**src/rtl/fifo_pkg.sv**
```systemverilog
// Constants and state encoding shared by the word FIFO and its serial transmitter.
package fifo_pkg;

  localparam int FIFO_DATA_W = 6;
  localparam int FIFO_DEPTH  = 8;

  typedef enum logic [2:0] {
    IDLE,
    POP,
    LOAD,
    START,
    DATA,
    PARITY,
    STOP
  } tx_state_t;

endpackage

```
**src/rtl/fifo_tx_serializer_if.sv**
```systemverilog
// FIFO read port: the serializer (master) pops and the FIFO (slave) supplies registered data.
interface fifo_tx_serializer_if
  import fifo_pkg::*;
#(
  parameter int DATA_W = FIFO_DATA_W
);

  logic              fifo_empty;
  logic [DATA_W-1:0] fifo_data;
  logic              fifo_rd_en;

  modport master (input fifo_empty, input fifo_data, output fifo_rd_en);
  modport slave  (output fifo_empty, output fifo_data, input fifo_rd_en);

endinterface

```
**src/rtl/fifo_tx_bit_timer.sv**
```systemverilog
// Serial bit-period timer; bit_tick marks the last clk of each bit period.
module fifo_tx_bit_timer #(
  parameter int CLKS_PER_BIT = 4
) (
  input  logic clk,
  input  logic rst_n,
  input  logic clear,
  output logic bit_tick
);

  localparam int CNT_W = (CLKS_PER_BIT > 1) ? $clog2(CLKS_PER_BIT) : 1;
  localparam logic [CNT_W-1:0] LAST_CNT = CNT_W'(CLKS_PER_BIT - 1);

  logic [CNT_W-1:0] cnt;

  assign bit_tick = (cnt == LAST_CNT);

  always_ff @(posedge clk or negedge rst_n) begin
    if (!rst_n) begin
      cnt <= '0;
    end else if (clear || bit_tick) begin
      cnt <= '0;
    end else begin
      cnt <= cnt + CNT_W'(1);
    end
  end

endmodule

```
**src/rtl/fifo_tx_serializer.sv**
```systemverilog
// Pops FIFO words and sends each as start, LSB-first data, optional even parity, stop.
module fifo_tx_serializer
  import fifo_pkg::*;
#(
  parameter int DATA_W       = FIFO_DATA_W,
  parameter int CLKS_PER_BIT = 4,
  parameter int PARITY_EN    = 1
) (
  input  logic                        clk,
  input  logic                        rst_n,
  input  logic                        tx_enable,
  fifo_tx_serializer_if.master        fifo,
  output logic                        tx,
  output logic                        busy,
  output logic                        frame_done
);

  localparam int IDX_W = (DATA_W > 1) ? $clog2(DATA_W) : 1;
  localparam logic [IDX_W-1:0] LAST_IDX = IDX_W'(DATA_W - 1);

  tx_state_t         state;
  logic [DATA_W-1:0] shift_reg;
  logic [DATA_W-1:0] shifted;
  logic [IDX_W-1:0]  bit_idx;
  logic              parity;
  logic              bit_tick;
  logic              timer_clear;

  assign shifted     = shift_reg >> 1;
  assign timer_clear = !(state inside {START, DATA, PARITY, STOP});
  assign frame_done  = (state == STOP) && bit_tick;

  fifo_tx_bit_timer #(
    .CLKS_PER_BIT(CLKS_PER_BIT)
  ) u_bit_timer (
    .clk     (clk),
    .rst_n   (rst_n),
    .clear   (timer_clear),
    .bit_tick(bit_tick)
  );

  // tx is loaded with the value of the state being entered, so it is valid from that state's first cycle
  always_ff @(posedge clk or negedge rst_n) begin
    if (!rst_n) begin
      state           <= IDLE;
      shift_reg       <= '0;
      bit_idx         <= '0;
      parity          <= 1'b0;
      tx              <= 1'b1;
      busy            <= 1'b0;
      fifo.fifo_rd_en <= 1'b0;
    end else begin
      fifo.fifo_rd_en <= 1'b0;
      unique case (state)
        IDLE: begin
          if (tx_enable && !fifo.fifo_empty) begin
            state           <= POP;
            fifo.fifo_rd_en <= 1'b1;
            busy            <= 1'b1;
          end
        end
        POP: begin
          state <= LOAD;
        end
        LOAD: begin
          shift_reg <= fifo.fifo_data;
          parity    <= ^fifo.fifo_data;
          tx        <= 1'b0;
          state     <= START;
        end
        START: begin
          if (bit_tick) begin
            state   <= DATA;
            bit_idx <= '0;
            tx      <= shift_reg[0];
          end
        end
        DATA: begin
          if (bit_tick) begin
            if (bit_idx == LAST_IDX) begin
              if (PARITY_EN != 0) begin
                state <= PARITY;
                tx    <= parity;
              end else begin
                state <= STOP;
                tx    <= 1'b1;
              end
            end else begin
              bit_idx   <= bit_idx + IDX_W'(1);
              shift_reg <= shifted;
              tx        <= shifted[0];
            end
          end
        end
        PARITY: begin
          if (bit_tick) begin
            state <= STOP;
            tx    <= 1'b1;
          end
        end
        STOP: begin
          if (bit_tick) begin
            state <= IDLE;
            busy  <= 1'b0;
          end
        end
        default: begin
          state <= IDLE;
          tx    <= 1'b1;
          busy  <= 1'b0;
        end
      endcase
    end
  end

endmodule
```
**src/flat_wrapper.sv**
```systemverilog
// flat-port wrapper written by rule: the top's interface ports become plain ports
module fifo_tx_serializer_flat import fifo_pkg::*;
#(
  parameter int DATA_W       = FIFO_DATA_W,
  parameter int CLKS_PER_BIT = 4,
  parameter int PARITY_EN    = 1
)
  (clk, rst_n, tx_enable, tx, busy, frame_done, fifo_fifo_empty, fifo_fifo_data, fifo_fifo_rd_en);
  fifo_tx_serializer_if #(.DATA_W(DATA_W)) fifo_i ();
  input  logic clk;
  input  logic rst_n;
  input  logic tx_enable;
  output logic tx;
  output logic busy;
  output logic frame_done;
  input wire logic [$bits(fifo_i.fifo_empty)-1:0] fifo_fifo_empty;
  input wire logic [$bits(fifo_i.fifo_data)-1:0] fifo_fifo_data;
  output wire logic [$bits(fifo_i.fifo_rd_en)-1:0] fifo_fifo_rd_en;
  assign fifo_i.fifo_empty = fifo_fifo_empty;
  assign fifo_i.fifo_data = fifo_fifo_data;
  assign fifo_fifo_rd_en = fifo_i.fifo_rd_en;
  fifo_tx_serializer #(.DATA_W(DATA_W), .CLKS_PER_BIT(CLKS_PER_BIT), .PARITY_EN(PARITY_EN)) u_core (.clk(clk), .rst_n(rst_n), .tx_enable(tx_enable), .fifo(fifo_i), .tx(tx), .busy(busy), .frame_done(frame_done));
endmodule
```
**config.mk**
```make
export PLATFORM = ihp-sg13g2
export DESIGN_NAME = fifo_tx_serializer_flat
export DESIGN_NICKNAME = d
export VERILOG_FILES = /design/src/rtl/fifo_pkg.sv /design/src/rtl/fifo_tx_serializer_if.sv /design/src/rtl/fifo_tx_bit_timer.sv /design/src/rtl/fifo_tx_serializer.sv /design/src/flat_wrapper.sv
export SDC_FILE = /design/constraint.sdc
export NUM_CORES = 1
export LEC_CHECK = 0
export BUFFER_PORTS_ARGS = -buffer_cell sg13g2_buf_2
export CAP_MARGIN = 20
export CORE_AREA = 22 22 85 88
export DETAILED_ROUTE_END_ITERATION = 12
export DIE_AREA = 0 0 107 110
export PLACE_DENSITY = 0.67
export SLEW_MARGIN = 5
export SYNTH_ARGS = -nofsm -noshare
export SYNTH_HDL_FRONTEND = slang
export SYNTH_SLANG_ARGS = --single-unit
```
**constraint.sdc**
```tcl
create_clock -name clk -period 1.3 [get_ports clk]
set_input_delay 0.065 -clock clk [delete_from_list [all_inputs] [get_ports clk]]
set_output_delay 0.065 -clock clk [all_outputs]
set_load 0.02 [all_outputs]
```
* After elaboration in Yosys (flattened, before gate mapping)
Index checks and enable logic that the tools add are counted.
** Operators by class
- $add $sub $neg :: 2
- Eq/ne operators :: 15
- Multiplexer cells :: 24
- Bitwise operators :: 2
- Reductions and logical operators :: 17
** Operators by type and width (count)
- 3-bit two-way mux :: 8
- 3-bit one-hot mux with 7 select lines :: 1
- 3-bit == test, second input constant :: 4
- 6-bit two-way mux :: 2
- 6-bit one-hot mux with 2 select lines :: 1
- 2-bit by 1-bit inequality test with 1-bit output, second input constant :: 5
- 1-bit two-way mux :: 8
- 4-bit AND reduction :: 2
- 3-bit by 2-bit == test with 1-bit output, second input constant :: 2
- 3-bit one-hot mux with 2 select lines :: 1
- 3-bit AND reduction :: 2
- 6-bit AND reduction :: 1
- 6-bit XOR reduction :: 1
- 1-bit one-hot mux with 5 select lines :: 1
- 5-bit OR reduction :: 1
- 2-bit inequality test, second input constant :: 2
- 2-bit nonzero test :: 2
- 4-bit nonzero test :: 1
- 3-bit by 1-bit adder with 3-bit output, second input constant :: 1
- 3-bit by 1-bit == test with 1-bit output, second input constant :: 1
- 3-bit zero test :: 1
- 1-bit one-hot mux with 3 select lines :: 1
- 3-bit OR reduction :: 1
- 2-bit by 1-bit adder with 2-bit output, second input constant :: 1
- other kinds (6) :: 9
** Storage, ports and cells
- Register bits :: 18
- Output and inout port bits :: 4
- Logic and storage cells :: 68

* Longest topological paths before layout
Gate-level depths: netlist (run 1).
- Depth in word-level cells :: 5
- Mapped depth :: 5
- Mapped depth without buffers :: 4

* By module
From an unflattened synthesis (run 1), not the netlist that was laid out.
** Second synthesis, totals
- Cells, all modules :: 114
- Area, all modules :: 1954.0 um^2
** Modules (own cells, without submodules)
- fifo_tx_serializer :: instances 1, cells an instance 108, area an instance 1817.9 um^2
- fifo_tx_bit_timer :: instances 1, cells an instance 6, area an instance 136.1 um^2

* Worst setup path before layout (run 1)
Ideal clock, no wire load.
- Path kind :: reg2reg
- Start point :: register u_core.state[2]
- End point :: register u_core.shift_reg[5]
- Arrival :: 0.826 ns
- Required time :: 1.178 ns
- Setup slack :: 0.352 ns
- Cell stages (with the launch flop) :: 6
- Path buffers :: 1
- Path through :: dfrbpq_1 > nor2b_2 > nand3_1 > o21ai_1 > buf_4 > mux2_1
** On the way
- Word-level cells in the longest chain between the ends :: 3
** Ends and longest elaborated chain
- from (decl) :: RTL line fifo_tx_serializer.sv:21 : tx_state_t state;
- from (signal assigned) :: RTL line fifo_tx_serializer.sv:45 : state <= IDLE;
- from (signal assigned) :: RTL line fifo_tx_serializer.sv:57 : state <= POP;
- from (signal assigned) :: RTL line fifo_tx_serializer.sv:63 : state <= LOAD;
- 3-bit == test / 3-bit by 2-bit == test with 1-bit output (equally long branches) :: RTL line fifo_tx_serializer.sv:54 : unique case (state)
- 2-bit by 1-bit inequality test with 1-bit output (no source line) (tied with other cells)
- 3-bit AND reduction (no source line)
- to (signal assigned) :: RTL line fifo_tx_serializer.sv:66 : shift_reg <= fifo.fifo_data;
- to (signal assigned) :: RTL line fifo_tx_serializer.sv:90 : shift_reg <= shifted;
- to (decl) :: RTL line fifo_tx_serializer.sv:22 : logic [DATA_W-1:0] shift_reg;
Parallel ways exist; a longest one is shown, timed or not.
A chain may end at the register's enable or synchronous reset.

* Final worst setup path (run 1)
- Start point :: register u_core.state[2]
- End point :: register u_core.shift_reg[0]
The elaborated chain is that of the path after synthesis.

==> results_tabular.tex, run 1 <==
\begin{tabular}{lr}
\hline
Metric & Value \\
\hline
\multicolumn{2}{l}{\textbf{STA}} \\
Normalized max-slew margin & 90.7\% \\
Maximum clock rate & 0.872 GHz \\
Pin slew with the least headroom to its limit & 0.234 ns \\
Count of pins over their slew limit & 0 \\
Share of the clock period used by the worst path & 88.2\% \\
Hold Fails Final Rpt & 0 \\
Setup tns final & 0 ns \\
Number of max-fanout violations in the final report & 0 \\
Number of endpoints failing setup at the final stage & 0 \\
Setup repair after global routing missed its margin & false \\
Min cycle time layout & 1.15 ns \\
Skew final & 0.00656 ns \\
Hold WS & 0.0496 ns \\
\multicolumn{2}{l}{\textbf{Detailed routing}} \\
Remaining design rule violation count & 0 \\
Detailed-route vias per instance & 6.08 \\
Antenna Violating Nets Remaining & 0 \\
Total wire length & 3120 um \\
Average detailed-routed wire length per instance & 22.9 um \\
Number of iterations in the first detailed-routing pass & 3 \\
Starting DRC count in detailed routing & 80 \\
Total via count after detailed routing & 827 \\
\multicolumn{2}{l}{\textbf{Synthesis}} \\
Synth warnings & 1 \\
Average cell area after synthesis & 17.2 sq um \\
Sequential fraction of the synthesis area & 46.7\% \\
Gate Count Post-Synth & 110 \\
Unique cell type count in the Yosys netlist & 30 \\
Register bit count reported by yosys & 18 \\
Fraction of synthesized cell area in xor and xnor cells & 5.38\% \\
Mapped Area & 1890 sq um \\
Simple-gate share of the synthesized area & 20.1\% \\
Compound-gate portion of the synthesized area & 10.0\% \\
Largest family of logic cells by synthesized area & simple AND/OR/NAND/NOR gates \\
Net count after synthesis & 120 \\
Mux cell area share after synthesis & 12.5\% \\
\multicolumn{2}{l}{\textbf{Clock network}} \\
Total clock buffers created by CTS & 5 \\
Buffers inserted during post-CTS setup optimization & 0 \\
H-tree levels & 2 \\
Maximum buffer depth of the clock tree & 2 \\
Insertion delay of the later-clocked pin in the worst-skew pair & 0.19 ns \\
Worst-path clk slew & 0.06 ns \\
Root Buffer Master & sg13g2\_buf\_2 \\
CTS tree & built \\
Clk sinks & 18 \\
\multicolumn{2}{l}{\textbf{Power}} \\
Switching share of power & 28.9\% \\
Total power per unit cell area & 997 nW/um\^{}2 \\
Switching power of the nets & 602 uW \\
Combinational cell fraction of total power & 33.0\% \\
Clock network power share & 10.0\% \\
Power Internal & 1.48 mW \\
Power share of the sequential group & 56.9\% \\
Leakage & 130 nW \\
Worst IR Drop VDD & 0.00823 V \\
\multicolumn{2}{l}{\textbf{Placement}} \\
Final estimated routing congestion in global placement & 0.494 \\
Buffers on Ports & 13 \\
Placed inst area & 2020 sq um \\
Half-perimeter wire length after detailed placement & 2400 um \\
\multicolumn{2}{l}{\textbf{Setup path}} \\
Setup crit start kind & flop \\
Crit end category & flop \\
Max stage delay cell, worst path & sg13g2\_dfrbpq\_1 \\
Crit path buffers/inverters & 1 \\
Slowest stage delay, CP & 0.22 ns \\
Ordered cell list for the critical path & buf\_1 -> nand2b\_2 -> nor2\_2 -> mux2\_1 -> mux2\_1 \\
Critical path data required time & 1.38 ns \\
Critical path class & flop to flop \\
Most numerous cell on the critical path & sg13g2\_mux2\_1 \\
Largest fanout on the critical path & 8 \\
Data arrival at the endpoint of the critical path & 1.23 ns \\
Dominant delay contributor by cell family on the critical path & multiplexers \\
\multicolumn{2}{l}{\textbf{GRT}} \\
Vias in the first global route & 894 \\
Pin count of the biggest net entering global routing & 9 \\
First-pass GRT wire length & 5210 um \\
Global route overflow & 0 \\
GR Util All Layers & 4.16\% \\
Antenna violations before repair & 0 \\
\multicolumn{2}{l}{\textbf{Die}} \\
Effective utilization at floorplan & 46.7\% \\
Tap cell count & 0 \\
Core region area & 4040 sq um \\
Vertical die dimension & 110 um \\
Die width & 107 um \\
Number of cell rows & 17 \\
Overall die area & 11800 sq um \\
I/O pins & 14 \\
\multicolumn{2}{l}{\textbf{Layout}} \\
Largest register FFs & 6 \\
Cell area after layout & 2090 sq um \\
Area growth, synth to finish & 10.7\% \\
Proportion of layout cells with a drive suffix above 1 & 16.9\% \\
Net count, final & 146 \\
Antenna diode count & 0 \\
\multicolumn{2}{l}{\textbf{Job}} \\
Max-cap viol count & 0 \\
\multicolumn{2}{l}{\textbf{Min path}} \\
Class of the tightest hold or removal check & input pin to flop \\
\multicolumn{2}{l}{\textbf{Status}} \\
Outcome & finished clean \\
\hline
\end{tabular}
-- layer usage --
| layer | part of all wire (%) | global-route usage (%) | wire length (um) |
|---|---|---|---|
| Metal2 | 53 | 9.93 | 1660 |
| Metal3 | 47 | 7.01 | 1450 |
| Metal4 | 0.29 | 0 | 9 |
| Metal5 | 0 | 0 | 0 |
-- synthesized netlist by cell type --
master	instances	area share (%)
sg13g2_and2_1	3	1.4
sg13g2_nor2_1	6	2.3
sg13g2_nand3_1	7	3.4
sg13g2_or2_1	3	1.4
sg13g2_nand2_1	6	2.3
sg13g2_nor3_1	3	1.4
sg13g2_nand2_2	1	0.58
sg13g2_nand2b_2	1	0.77
sg13g2_xnor2_1	6	4.6
sg13g2_inv_4	1	0.58
sg13g2_dfrbpq_1	18	47
sg13g2_nand4_1	2	1.2
sg13g2_nor2_2	1	0.58
sg13g2_buf_8	1	1.3
sg13g2_buf_4	1	0.77
sg13g2_buf_1	2	0.77
sg13g2_mux2_1	13	13
sg13g2_nor2b_1	1	0.48
sg13g2_or4_1	1	0.77
sg13g2_o21ai_1	14	6.7
sg13g2_nand3b_1	1	0.67
sg13g2_a21oi_1	3	1.4
sg13g2_a21o_1	1	0.67
sg13g2_xor2_1	1	0.77
sg13g2_buf_2	1	0.48
sg13g2_a22oi_1	2	1.1
sg13g2_nor4_1	2	1.2
sg13g2_inv_1	5	1.4
sg13g2_nor2b_2	1	0.67
sg13g2_nand2b_1	2	0.96
-- worst register-to-register path, delay by kind of cell, from the launching register on --
| kind | cells | stage delay (ns) |
|---|---|---|
| buffers and inverters | 1 | 0.17 |
| flip-flops | 1 | 0.22 |
| multiplexers | 2 | 0.33 |
| AND/OR/NAND/NOR | 2 | 0.32 |
-- area by class of cell --
cell class / instances / area (sq um)
fill: 251 / 1950
multi-input combinational: 81 / 905
sequential: 18 / 882
timing repair buffer: 24 / 207
clock buffer: 5 / 45.4
inverter: 6 / 38.1
clock inverter: 2 / 10.9
-- cells by family (layout without fill, tap and decap cells) --
logic type	Yosys count	after routing
XOR/XNOR	7	7
flip-flops	18	18
buffers and inverters	11	37
AND/OR/NAND/NOR	41	41
AO/OA/AOI/OAI	20	20
multiplexers	13	13
-- path summary, 6_finish.rpt --
| kind | end | slack (ns) | cells past startpoint | start |
|---|---|---|---|---|
| hold reg to reg | u_core.tx | 0.31 | 2 | u_core.tx |
| hold / removal | u_core.fifo.fifo_rd_en | 0.05 | 3 | tx_enable |
| setup / recovery | u_core.shift_reg[0] | 0.15 | 5 | u_core.state[2] |
| setup reg to reg | u_core.shift_reg[0] | 0.15 | 5 | u_core.state[2] |
| min in group asynchronous | u_core.shift_reg[3] | 0.07 | 1 | rst_n |
| max in group asynchronous | u_core.bit_idx[2] | 0.92 | 2 | rst_n |
-- what timing repair did --
item,4_1_cts,5_1_grt
hold endpoints to repair,0,1
resized for setup,0,0
hold buffers,0,1
-- cell usage in the layout (no fill, tap or decap), types with 2 or more instances in the layout --
master	count
sg13g2_a21oi_1	3
sg13g2_a22oi_1	2
sg13g2_and2_1	3
sg13g2_buf_1	10
sg13g2_buf_2	18
sg13g2_dfrbpq_1	18
sg13g2_inv_1	7
sg13g2_mux2_1	13
sg13g2_nand2_1	6
sg13g2_nand2b_1	2
sg13g2_nand3_1	7
sg13g2_nand4_1	2
sg13g2_nor2_1	6
sg13g2_nor3_1	3
sg13g2_nor4_1	2
sg13g2_o21ai_1	14
sg13g2_or2_1	3
sg13g2_xnor2_1	6
-- power groups by stage --
stage / combinational (mW) / clock, mW / sequential, mW
6_report: 0.688 / 0.209 / 1.18
5_1_grt: 0.764 / 0.237 / 1.21
4_1_cts: 0.684 / 0.212 / 1.19
3_5_place_dp: 0.680 / 0 / 1.20
3_3_place_gp: 0.668 / 0 / 1.19
2_1_floorplan: 0.559 / 0 / 1.16
-- per-stage QoR --
step | util, % | worst slack [ns] | std cells | total power [mW]
after floorplan | - | 0.352 | 110 | 1.72
after global placement | 49.9 | 0.191 | 128 | 1.86
after detailed placement | 49.9 | 0.171 | 128 | 1.88
after CTS | 51.3 | 0.156 | 135 | 2.08
after global routing | 51.7 | 0.0863 | 136 | 2.21
final | 51.7 | 0.154 | 136 | 2.08
(Power assumes the default switching activity.)
==> run 2, diff against run 1 <==
--- a/config.mk
+++ b/config.mk
@@ -8,8 +8,10 @@
 export BUFFER_PORTS_ARGS = -buffer_cell sg13g2_buf_2
 export CAP_MARGIN = 20
 export CORE_AREA = 22 22 85 88
+export CTS_CLUSTER_DIAMETER = 100
 export DETAILED_ROUTE_END_ITERATION = 12
 export DIE_AREA = 0 0 107 110
+export GPL_TIMING_DRIVEN = 0
 export PLACE_DENSITY = 0.67
 export SLEW_MARGIN = 5
 export SYNTH_ARGS = -nofsm -noshare
==> run 2 against run 1 <==
Count of clock-buffer cells in the layout stayed put. Critical path depth is 1 higher. Sequential power is essentially flat. Clock power about the same. Clock skew hardly changed. First-iteration DRC count down 3.8%. Via count rose by 7.3%. Flip-flop and latch count did not move. Final area is 2.3% higher. Combinational power increased by 8.9%. Global-route usage rose by 0.42 points. Utilization rose by 1.2 points. Critical endpoint is now u_core.shift_reg[4]. Largest cell class unchanged. Highest routed layer unchanged.
==> results_tabular.tex, run 2 (synthesized netlist as in run 1, its figures left out) <==
\begin{tabular}{lr}
\hline
Metric & Value \\
\hline
\multicolumn{2}{l}{\textbf{Die}} \\
Core region area & 4040 sq um (unchanged) \\
Number of cell rows & 17 (unchanged) \\
Overall die area & 11800 sq um (unchanged) \\
Vertical die dimension & 110 um (unchanged) \\
Tap cell count & 0 (unchanged) \\
Effective utilization at floorplan & 46.7\% (unchanged) \\
I/O pins & 14 (unchanged) \\
Die width & 107 um (unchanged) \\
\multicolumn{2}{l}{\textbf{Setup path}} \\
Setup crit start kind & flop \\
Crit end category & flop \\
Critical register-to-register path startpoint & u\_core.state[2] \\
R2r worst-path depth & 6 (+1) \\
Ordered cell list for the critical path & buf\_8 -> buf\_1 -> nand2b\_2 -> nor2\_2 -> mux2\_1 -> mux2\_1 \\
FF-to-FF setup slack & 0.1 ns (-0.05 ns) \\
Setup crit end & u\_core.shift\_reg[4] \\
Critical path data required time & 1.39 ns (about the same) \\
R2r endpoint & u\_core.shift\_reg[4] \\
Most numerous cell on the critical path & sg13g2\_mux2\_1 \\
Max stage delay cell, worst path & sg13g2\_dfrbpq\_1 \\
Critical path class & flop to flop \\
Data arrival at the endpoint of the critical path & 1.29 ns (+0.06 ns) \\
Crit path from & u\_core.state[2] \\
Largest fanout on the critical path & 8 (unchanged) \\
Slowest stage delay, CP & 0.22 ns (about the same) \\
\multicolumn{2}{l}{\textbf{Detailed routing}} \\
Total via count after detailed routing & 887 (+7.3\%) \\
Antenna Violating Nets Remaining & 0 (unchanged) \\
Starting DRC count in detailed routing & 77 (-3.8\%) \\
Total wire length & 3520 um (+13\%) \\
Average detailed-routed wire length per instance & 25.3 um (+11\%) \\
Number of iterations in the first detailed-routing pass & 4 (+1) \\
Remaining design rule violation count & 0 (unchanged) \\
Detailed-route vias per instance & 6.38 (+4.9\%) \\
\multicolumn{2}{l}{\textbf{GRT}} \\
Antenna violations before repair & 0 (unchanged) \\
Vias in the first global route & 867 (-3.0\%) \\
GR Util All Layers & 4.58\% (+0.42 points) \\
Pin count of the biggest net entering global routing & 9 (unchanged) \\
Global route overflow & 0 (unchanged) \\
First-pass GRT wire length & 5630 um (+8.2\%) \\
\multicolumn{2}{l}{\textbf{STA}} \\
Hold WS & 0.0589 ns (+0.00927 ns) \\
Setup repair after global routing missed its margin & false \\
Worst path setup slack after routing & 0.0992 ns (-0.0544 ns) \\
Share of the clock period used by the worst path & 92.4\% (+4.2 points) \\
Min cycle time layout & 1.20 ns (+0.0544 ns) \\
Number of endpoints failing setup at the final stage & 0 (unchanged) \\
Hold Fails Final Rpt & 0 (unchanged) \\
Setup tns final & 0 ns (unchanged) \\
Maximum clock rate & 0.833 GHz (-4.5\%) \\
Normalized max-slew margin & 90.4\% (-0.30 points) \\
Number of max-fanout violations in the final report & 0 (unchanged) \\
Pin slew with the least headroom to its limit & 0.242 ns (+0.00745 ns) \\
Count of pins over their slew limit & 0 (unchanged) \\
Skew final & 0.00666 ns (+0.0000997 ns) \\
\multicolumn{2}{l}{\textbf{Min path}} \\
Class of the tightest hold or removal check & input pin to flop \\
Source of the worst hold timing path & tx\_enable \\
\multicolumn{2}{l}{\textbf{Clock network}} \\
CTS tree & built \\
Clk sinks & 18 (unchanged) \\
CTS Hold Bufs & 0 (unchanged) \\
Maximum buffer depth of the clock tree & 2 (unchanged) \\
Worst-path clk slew & 0.06 ns (about the same) \\
Buffers inserted during post-CTS setup optimization & 0 (unchanged) \\
Post-cts gate resize count & 0 (unchanged) \\
H-tree levels & 2 (unchanged) \\
Total clock buffers created by CTS & 5 (unchanged) \\
Insertion delay of the later-clocked pin in the worst-skew pair & 0.20 ns (about the same) \\
Root Buffer Master & sg13g2\_buf\_2 \\
\multicolumn{2}{l}{\textbf{Power}} \\
Total power per unit cell area & 1000 nW/um\^{}2 (+0.45\%) \\
Worst IR Drop VDD & 0.00594 V (-28\%) \\
Leakage & 130 nW (about the same) \\
Total power of the final layout & 2.14 mW (+2.7\%) \\
\multicolumn{2}{l}{\textbf{Layout}} \\
Antenna diode count & 0 (unchanged) \\
Top library cells by usage in the layout, fill and taps aside & 19 x sg13g2\_buf\_2, 18 x sg13g2\_dfrbpq\_1, 14 x sg13g2\_o21ai\_1 \\
Area growth, synth to finish & 13.2\% \\
Largest register FFs & 6 (unchanged) \\
Most common cell after layout, fill and taps aside & sg13g2\_buf\_2 \\
Net count, final & 149 (+2.1\%) \\
Proportion of layout cells with a drive suffix above 1 & 18.7\% (+1.8 points) \\
\multicolumn{2}{l}{\textbf{Job}} \\
Max-cap viol count & 0 (unchanged) \\
\multicolumn{2}{l}{\textbf{Placement}} \\
Buffers on Ports & 13 (unchanged) \\
Half-perimeter wire length after detailed placement & 2680 um (+12\%) \\
Final estimated routing congestion in global placement & 0.494 (+0.14\%) \\
Post-place setup slack & 0.111 ns (-0.0608 ns) \\
\multicolumn{2}{l}{\textbf{Status}} \\
Outcome & finished clean \\
\hline
\end{tabular}
[run 2: cell types whose count changed in the layout (fill, tap and decap cells not counted)]
| cell | previous run | this run |
|---|---|---|
| sg13g2_buf_8 | 0 | 1 |
| sg13g2_buf_2 | 18 | 19 |
| sg13g2_buf_4 | 0 | 1 |
[run 2: how the worst min path moves through the flow]
stage | end | slack (ns) | depth (start not counted)
finish | u_core.fifo.fifo_rd_en | 0.06 | 3
global route | u_core.fifo.fifo_rd_en | 0.04 | 3
CTS | u_core.fifo.fifo_rd_en | 0.01 | 2
detailed placement | u_core.fifo.fifo_rd_en | 0.21 | 2
global placement | u_core.fifo.fifo_rd_en | 0.21 | 2
floorplan | u_core.fifo.fifo_rd_en | 0.13 | 1
[run 2: critical path: cells and delay by family, from the launching register on]
family / cells / cell delay, ns
buf+inv: 2 / 0.24
simple gates: 2 / 0.32
mux: 2 / 0.32
flops: 1 / 0.22
[run 2: power by group]
group | internal, mW | switching, mW | total [mW]
logic | 0.372 | 0.377 | 0.749
clock network | 0.0811 | 0.127 | 0.208
registers | 1.06 | 0.122 | 1.18
[run 2: through the flow]
stage / instances / util, % / area [sq um]
CTS: 138 / 52.4 / 2120
detailed placement: 131 / 51.1 / 2060
global placement: 123 / 49.6 / 2000
floorplan: 110 / - / 1890
global route: 139 / 52.9 / 2140
finish: 139 / 52.9 / 2140
[run 2: final cells by class]
type,instances,area (sq um)
Clock buffer,5,45.4
Inverter,6,38.1
Timing Repair Buffer,22,192
Buffer,5,61.7
Multi-Input combinational cell,81,905
Fill cell,234,1910
Sequential cell,18,882
Clock inverter,2,10.9
[run 2: layer usage]
| metal | up-vias | global-route usage, % | wire, um |
|---|---|---|---|
| Metal5 | - | 0 | 0 |
| Metal4 | 0 | 0 | 115 |
| Metal3 | 28 | 6.88 | 1540 |
| Metal2 | 405 | 12.0 | 1870 |
| Metal1 | 454 | - | - |
==> run 3, diff against run 2 <==
--- a/config.mk
+++ b/config.mk
@@ -7,12 +7,14 @@
 export LEC_CHECK = 0
 export BUFFER_PORTS_ARGS = -buffer_cell sg13g2_buf_2
 export CAP_MARGIN = 20
-export CORE_AREA = 22 22 85 88
+export CELL_PAD_IN_SITES_DETAIL_PLACEMENT = 0
+export CELL_PAD_IN_SITES_GLOBAL_PLACEMENT = 1
+export CORE_MARGIN = 22
+export CORE_UTILIZATION = 46
 export CTS_CLUSTER_DIAMETER = 100
 export DETAILED_ROUTE_END_ITERATION = 12
-export DIE_AREA = 0 0 107 110
 export GPL_TIMING_DRIVEN = 0
-export PLACE_DENSITY = 0.67
+export PLACE_DENSITY = 0.77
 export SLEW_MARGIN = 5
 export SYNTH_ARGS = -nofsm -noshare
 export SYNTH_HDL_FRONTEND = slang
==> run 3 against run 2 <==
Critical path depth up 1. First-iteration DRC count down 18%. Die area down 0.82%. Critical path type unchanged.
==> results_tabular.tex, run 3 (synthesized netlist as in run 1, its figures left out) <==
\begin{tabular}{lr}
\hline
Metric & Value \\
\hline
\multicolumn{2}{l}{\textbf{STA}} \\
Share of the clock period used by the worst path & 90.1\% (-2.2 points) \\
Number of max-fanout violations in the final report & 0 (unchanged) \\
Pin slew with the least headroom to its limit & 0.234 ns (-0.00754 ns) \\
Normalized max-slew margin & 90.7\% (+0.30 points) \\
Hold Fails Final Rpt & 0 (unchanged) \\
Count of pins over their slew limit & 0 (unchanged) \\
Number of endpoints failing setup at the final stage & 0 (unchanged) \\
Setup tns final & 0 ns (unchanged) \\
Maximum clock rate & 0.854 GHz (+2.5\%) \\
Skew final & 0.00671 ns (+0.0000430 ns) \\
Min cycle time layout & 1.17 ns (-0.0292 ns) \\
Setup repair after global routing missed its margin & false \\
\multicolumn{2}{l}{\textbf{Setup path}} \\
Critical path data required time & 1.38 ns (about the same) \\
Max stage delay cell, worst path & sg13g2\_dfrbpq\_1 \\
Setup crit start kind & flop \\
Critical path class & flop to flop \\
Slowest stage delay, CP & 0.22 ns (about the same) \\
Crit end category & flop \\
Ordered cell list for the critical path & buf\_8 -> buf\_1 -> nand2b\_2 -> nor2\_2 -> buf\_8 -> mux2\_1 -> mux2\_1 \\
Largest fanout on the critical path & 8 (unchanged) \\
Data arrival at the endpoint of the critical path & 1.25 ns (-0.04 ns) \\
\multicolumn{2}{l}{\textbf{GRT}} \\
First-pass GRT wire length & 5080 um (-9.8\%) \\
Global route overflow & 0 (unchanged) \\
Pin count of the biggest net entering global routing & 9 (unchanged) \\
Vias in the first global route & 861 (-0.69\%) \\
GR Util All Layers & 3.98\% (-0.60 points) \\
Antenna violations before repair & 0 (unchanged) \\
\multicolumn{2}{l}{\textbf{Detailed routing}} \\
Antenna Violating Nets Remaining & 0 (unchanged) \\
Average detailed-routed wire length per instance & 22.2 um (-12\%) \\
Starting DRC count in detailed routing & 63 (-18\%) \\
Total via count after detailed routing & 813 (-8.3\%) \\
Detailed-route vias per instance & 5.85 (-8.3\%) \\
Total wire length & 3080 um (-13\%) \\
Number of iterations in the first detailed-routing pass & 4 (unchanged) \\
Remaining design rule violation count & 0 (unchanged) \\
\multicolumn{2}{l}{\textbf{Min path}} \\
Class of the tightest hold or removal check & input pin to flop \\
\multicolumn{2}{l}{\textbf{Job}} \\
Max-cap viol count & 0 (unchanged) \\
\multicolumn{2}{l}{\textbf{Power}} \\
Switching power of the nets & 592 uW (-5.3\%) \\
Total power per unit cell area & 979 nW/um\^{}2 (-2.2\%) \\
Leakage & 117 nW (-9.9\%) \\
Clock network power share & 9.6\% (about the same) \\
Power share of the sequential group & 55.8\% (+0.6 points) \\
Worst IR Drop VDD & 0.00794 V (+34\%) \\
Switching share of power & 28.1\% (-1.2 points) \\
Combinational cell fraction of total power & 34.6\% (-0.4 points) \\
Total power of the final layout & 2.11 mW (-1.4\%) \\
Power Internal & 1.51 mW (+0.19\%) \\
\multicolumn{2}{l}{\textbf{Clock network}} \\
Clk sinks & 18 (unchanged) \\
Post-cts gate resize count & 0 (unchanged) \\
Root Buffer Master & sg13g2\_buf\_2 \\
Total clock buffers created by CTS & 5 (unchanged) \\
CTS tree & built \\
Maximum buffer depth of the clock tree & 2 (unchanged) \\
Worst-path clk slew & 0.06 ns (about the same) \\
Insertion delay of the later-clocked pin in the worst-skew pair & 0.19 ns (about the same) \\
H-tree levels & 2 (unchanged) \\
\multicolumn{2}{l}{\textbf{Layout}} \\
Proportion of layout cells with a drive suffix above 1 & 19.4\% (+0.72 points) \\
Largest register FFs & 6 (unchanged) \\
Number of fill cells & 222 (-5.1\%) \\
Area growth, synth to finish & 14.0\% \\
Share of the core filled with cells in the final layout & 55.7\% (+2.9 points) \\
Top library cells by usage in the layout, fill and taps aside & 19 x sg13g2\_buf\_2, 18 x sg13g2\_dfrbpq\_1, 14 x sg13g2\_o21ai\_1 \\
Cell area after layout & 2150 sq um (+0.76\%) \\
Antenna diode count & 0 (unchanged) \\
Most common cell after layout, fill and taps aside & sg13g2\_buf\_2 \\
Net count, final & 149 (unchanged) \\
\multicolumn{2}{l}{\textbf{Die}} \\
Core region area & 3860 sq um (-4.4\%) \\
Effective utilization at floorplan & 48.9\% (+2.2 points) \\
Vertical die dimension & 108 um (-1.8\%) \\
I/O pins & 14 (unchanged) \\
Die width & 108 um (+0.98\%) \\
Tap cell count & 0 (unchanged) \\
Number of cell rows & 16 (-1) \\
Overall die area & 11700 sq um (-0.82\%) \\
\multicolumn{2}{l}{\textbf{Placement}} \\
Final estimated routing congestion in global placement & 0.489 (-0.97\%) \\
Half-perimeter wire length after detailed placement & 2410 um (-10\%) \\
Buffers on Ports & 13 (unchanged) \\
Placed inst area & 2060 sq um (-0.35\%) \\
\multicolumn{2}{l}{\textbf{Status}} \\
Outcome & finished clean \\
\hline
\end{tabular}
-- run 3: cell count changes in the layout (fill, tap and decap cells not counted) --
cell	before	now
sg13g2_buf_1	10	9
sg13g2_buf_8	1	2
-- run 3: metal layers --
metal | wire length, um | vias to the layer above | global-route usage, % | share of wire, %
Metal1 | - | 453 | - | -
Metal2 | 1620 | 350 | 10.4 | 53
Metal3 | 1400 | 10 | 6.11 | 46
Metal4 | 51 | 0 | 0 | 1.7
Metal5 | 0 | - | 0 | 0
-- run 3: final cells by class --
| type | instances | area [sq um] | share of cell area (%) |
|---|---|---|---|
| multi-input combinational | 81 | 905 | 42.1 |
| clock buffer | 5 | 45.4 | 2.11 |
| clock inverter | 2 | 10.9 | 0.506 |
| sequential | 18 | 882 | 41.0 |
| timing repair buffer | 22 | 209 | 9.70 |
| inverter | 6 | 38.1 | 1.77 |
| buffer | 5 | 61.7 | 2.87 |
-- run 3: metrics by stage --
step	setup slack (ns)	cells	hold WS, ns
CTS	0.0753	138	0.0297
finish	0.128	139	0.0416
global placement	0.235	123	0.205
floorplan	0.352	110	0.126
detailed placement	0.0976	130	0.205
global route	0.0438	139	0.0267
-- run 3: power groups by stage --
stage	Clock (mW)	Combinational, mW	Sequential, mW
finish	0.202	0.729	1.18
global route	0.234	0.811	1.20
CTS	0.210	0.726	1.18
floorplan	0	0.559	1.16
detailed placement	0	0.722	1.19
global placement	0	0.701	1.18
-- run 3: path summary, 6_finish.rpt --
check / from / end / slack [ns] / depth (start not counted)
max: u_core.state[2] / u_core.shift_reg[4] / 0.13 / 7
max in group asynchronous: rst_n / u_core.u_bit_timer.cnt[0] / 0.67 / 3
min: tx_enable / u_core.fifo.fifo_rd_en / 0.04 / 3
min in group asynchronous: rst_n / u_core.state[2] / 0.08 / 1
min reg2reg: u_core.busy / u_core.busy / 0.30 / 2
max reg2reg: u_core.state[2] / u_core.shift_reg[4] / 0.13 / 7
-- run 3: repair_timing --
item                                    4_1_cts  5_1_grt
endpoints found under the setup margin        0        4
hold buffers                                  1        0
setup buffers                                 0        1
hold endpoints to repair                      1        0
-- run 3: critical path, delay by kind of cell, from the launching register on --
family                 cells  cell delay (ns)
AND/OR/NAND/NOR            2             0.22
buffers and inverters      3             0.34
multiplexers               2             0.27
flip-flops                 1             0.22
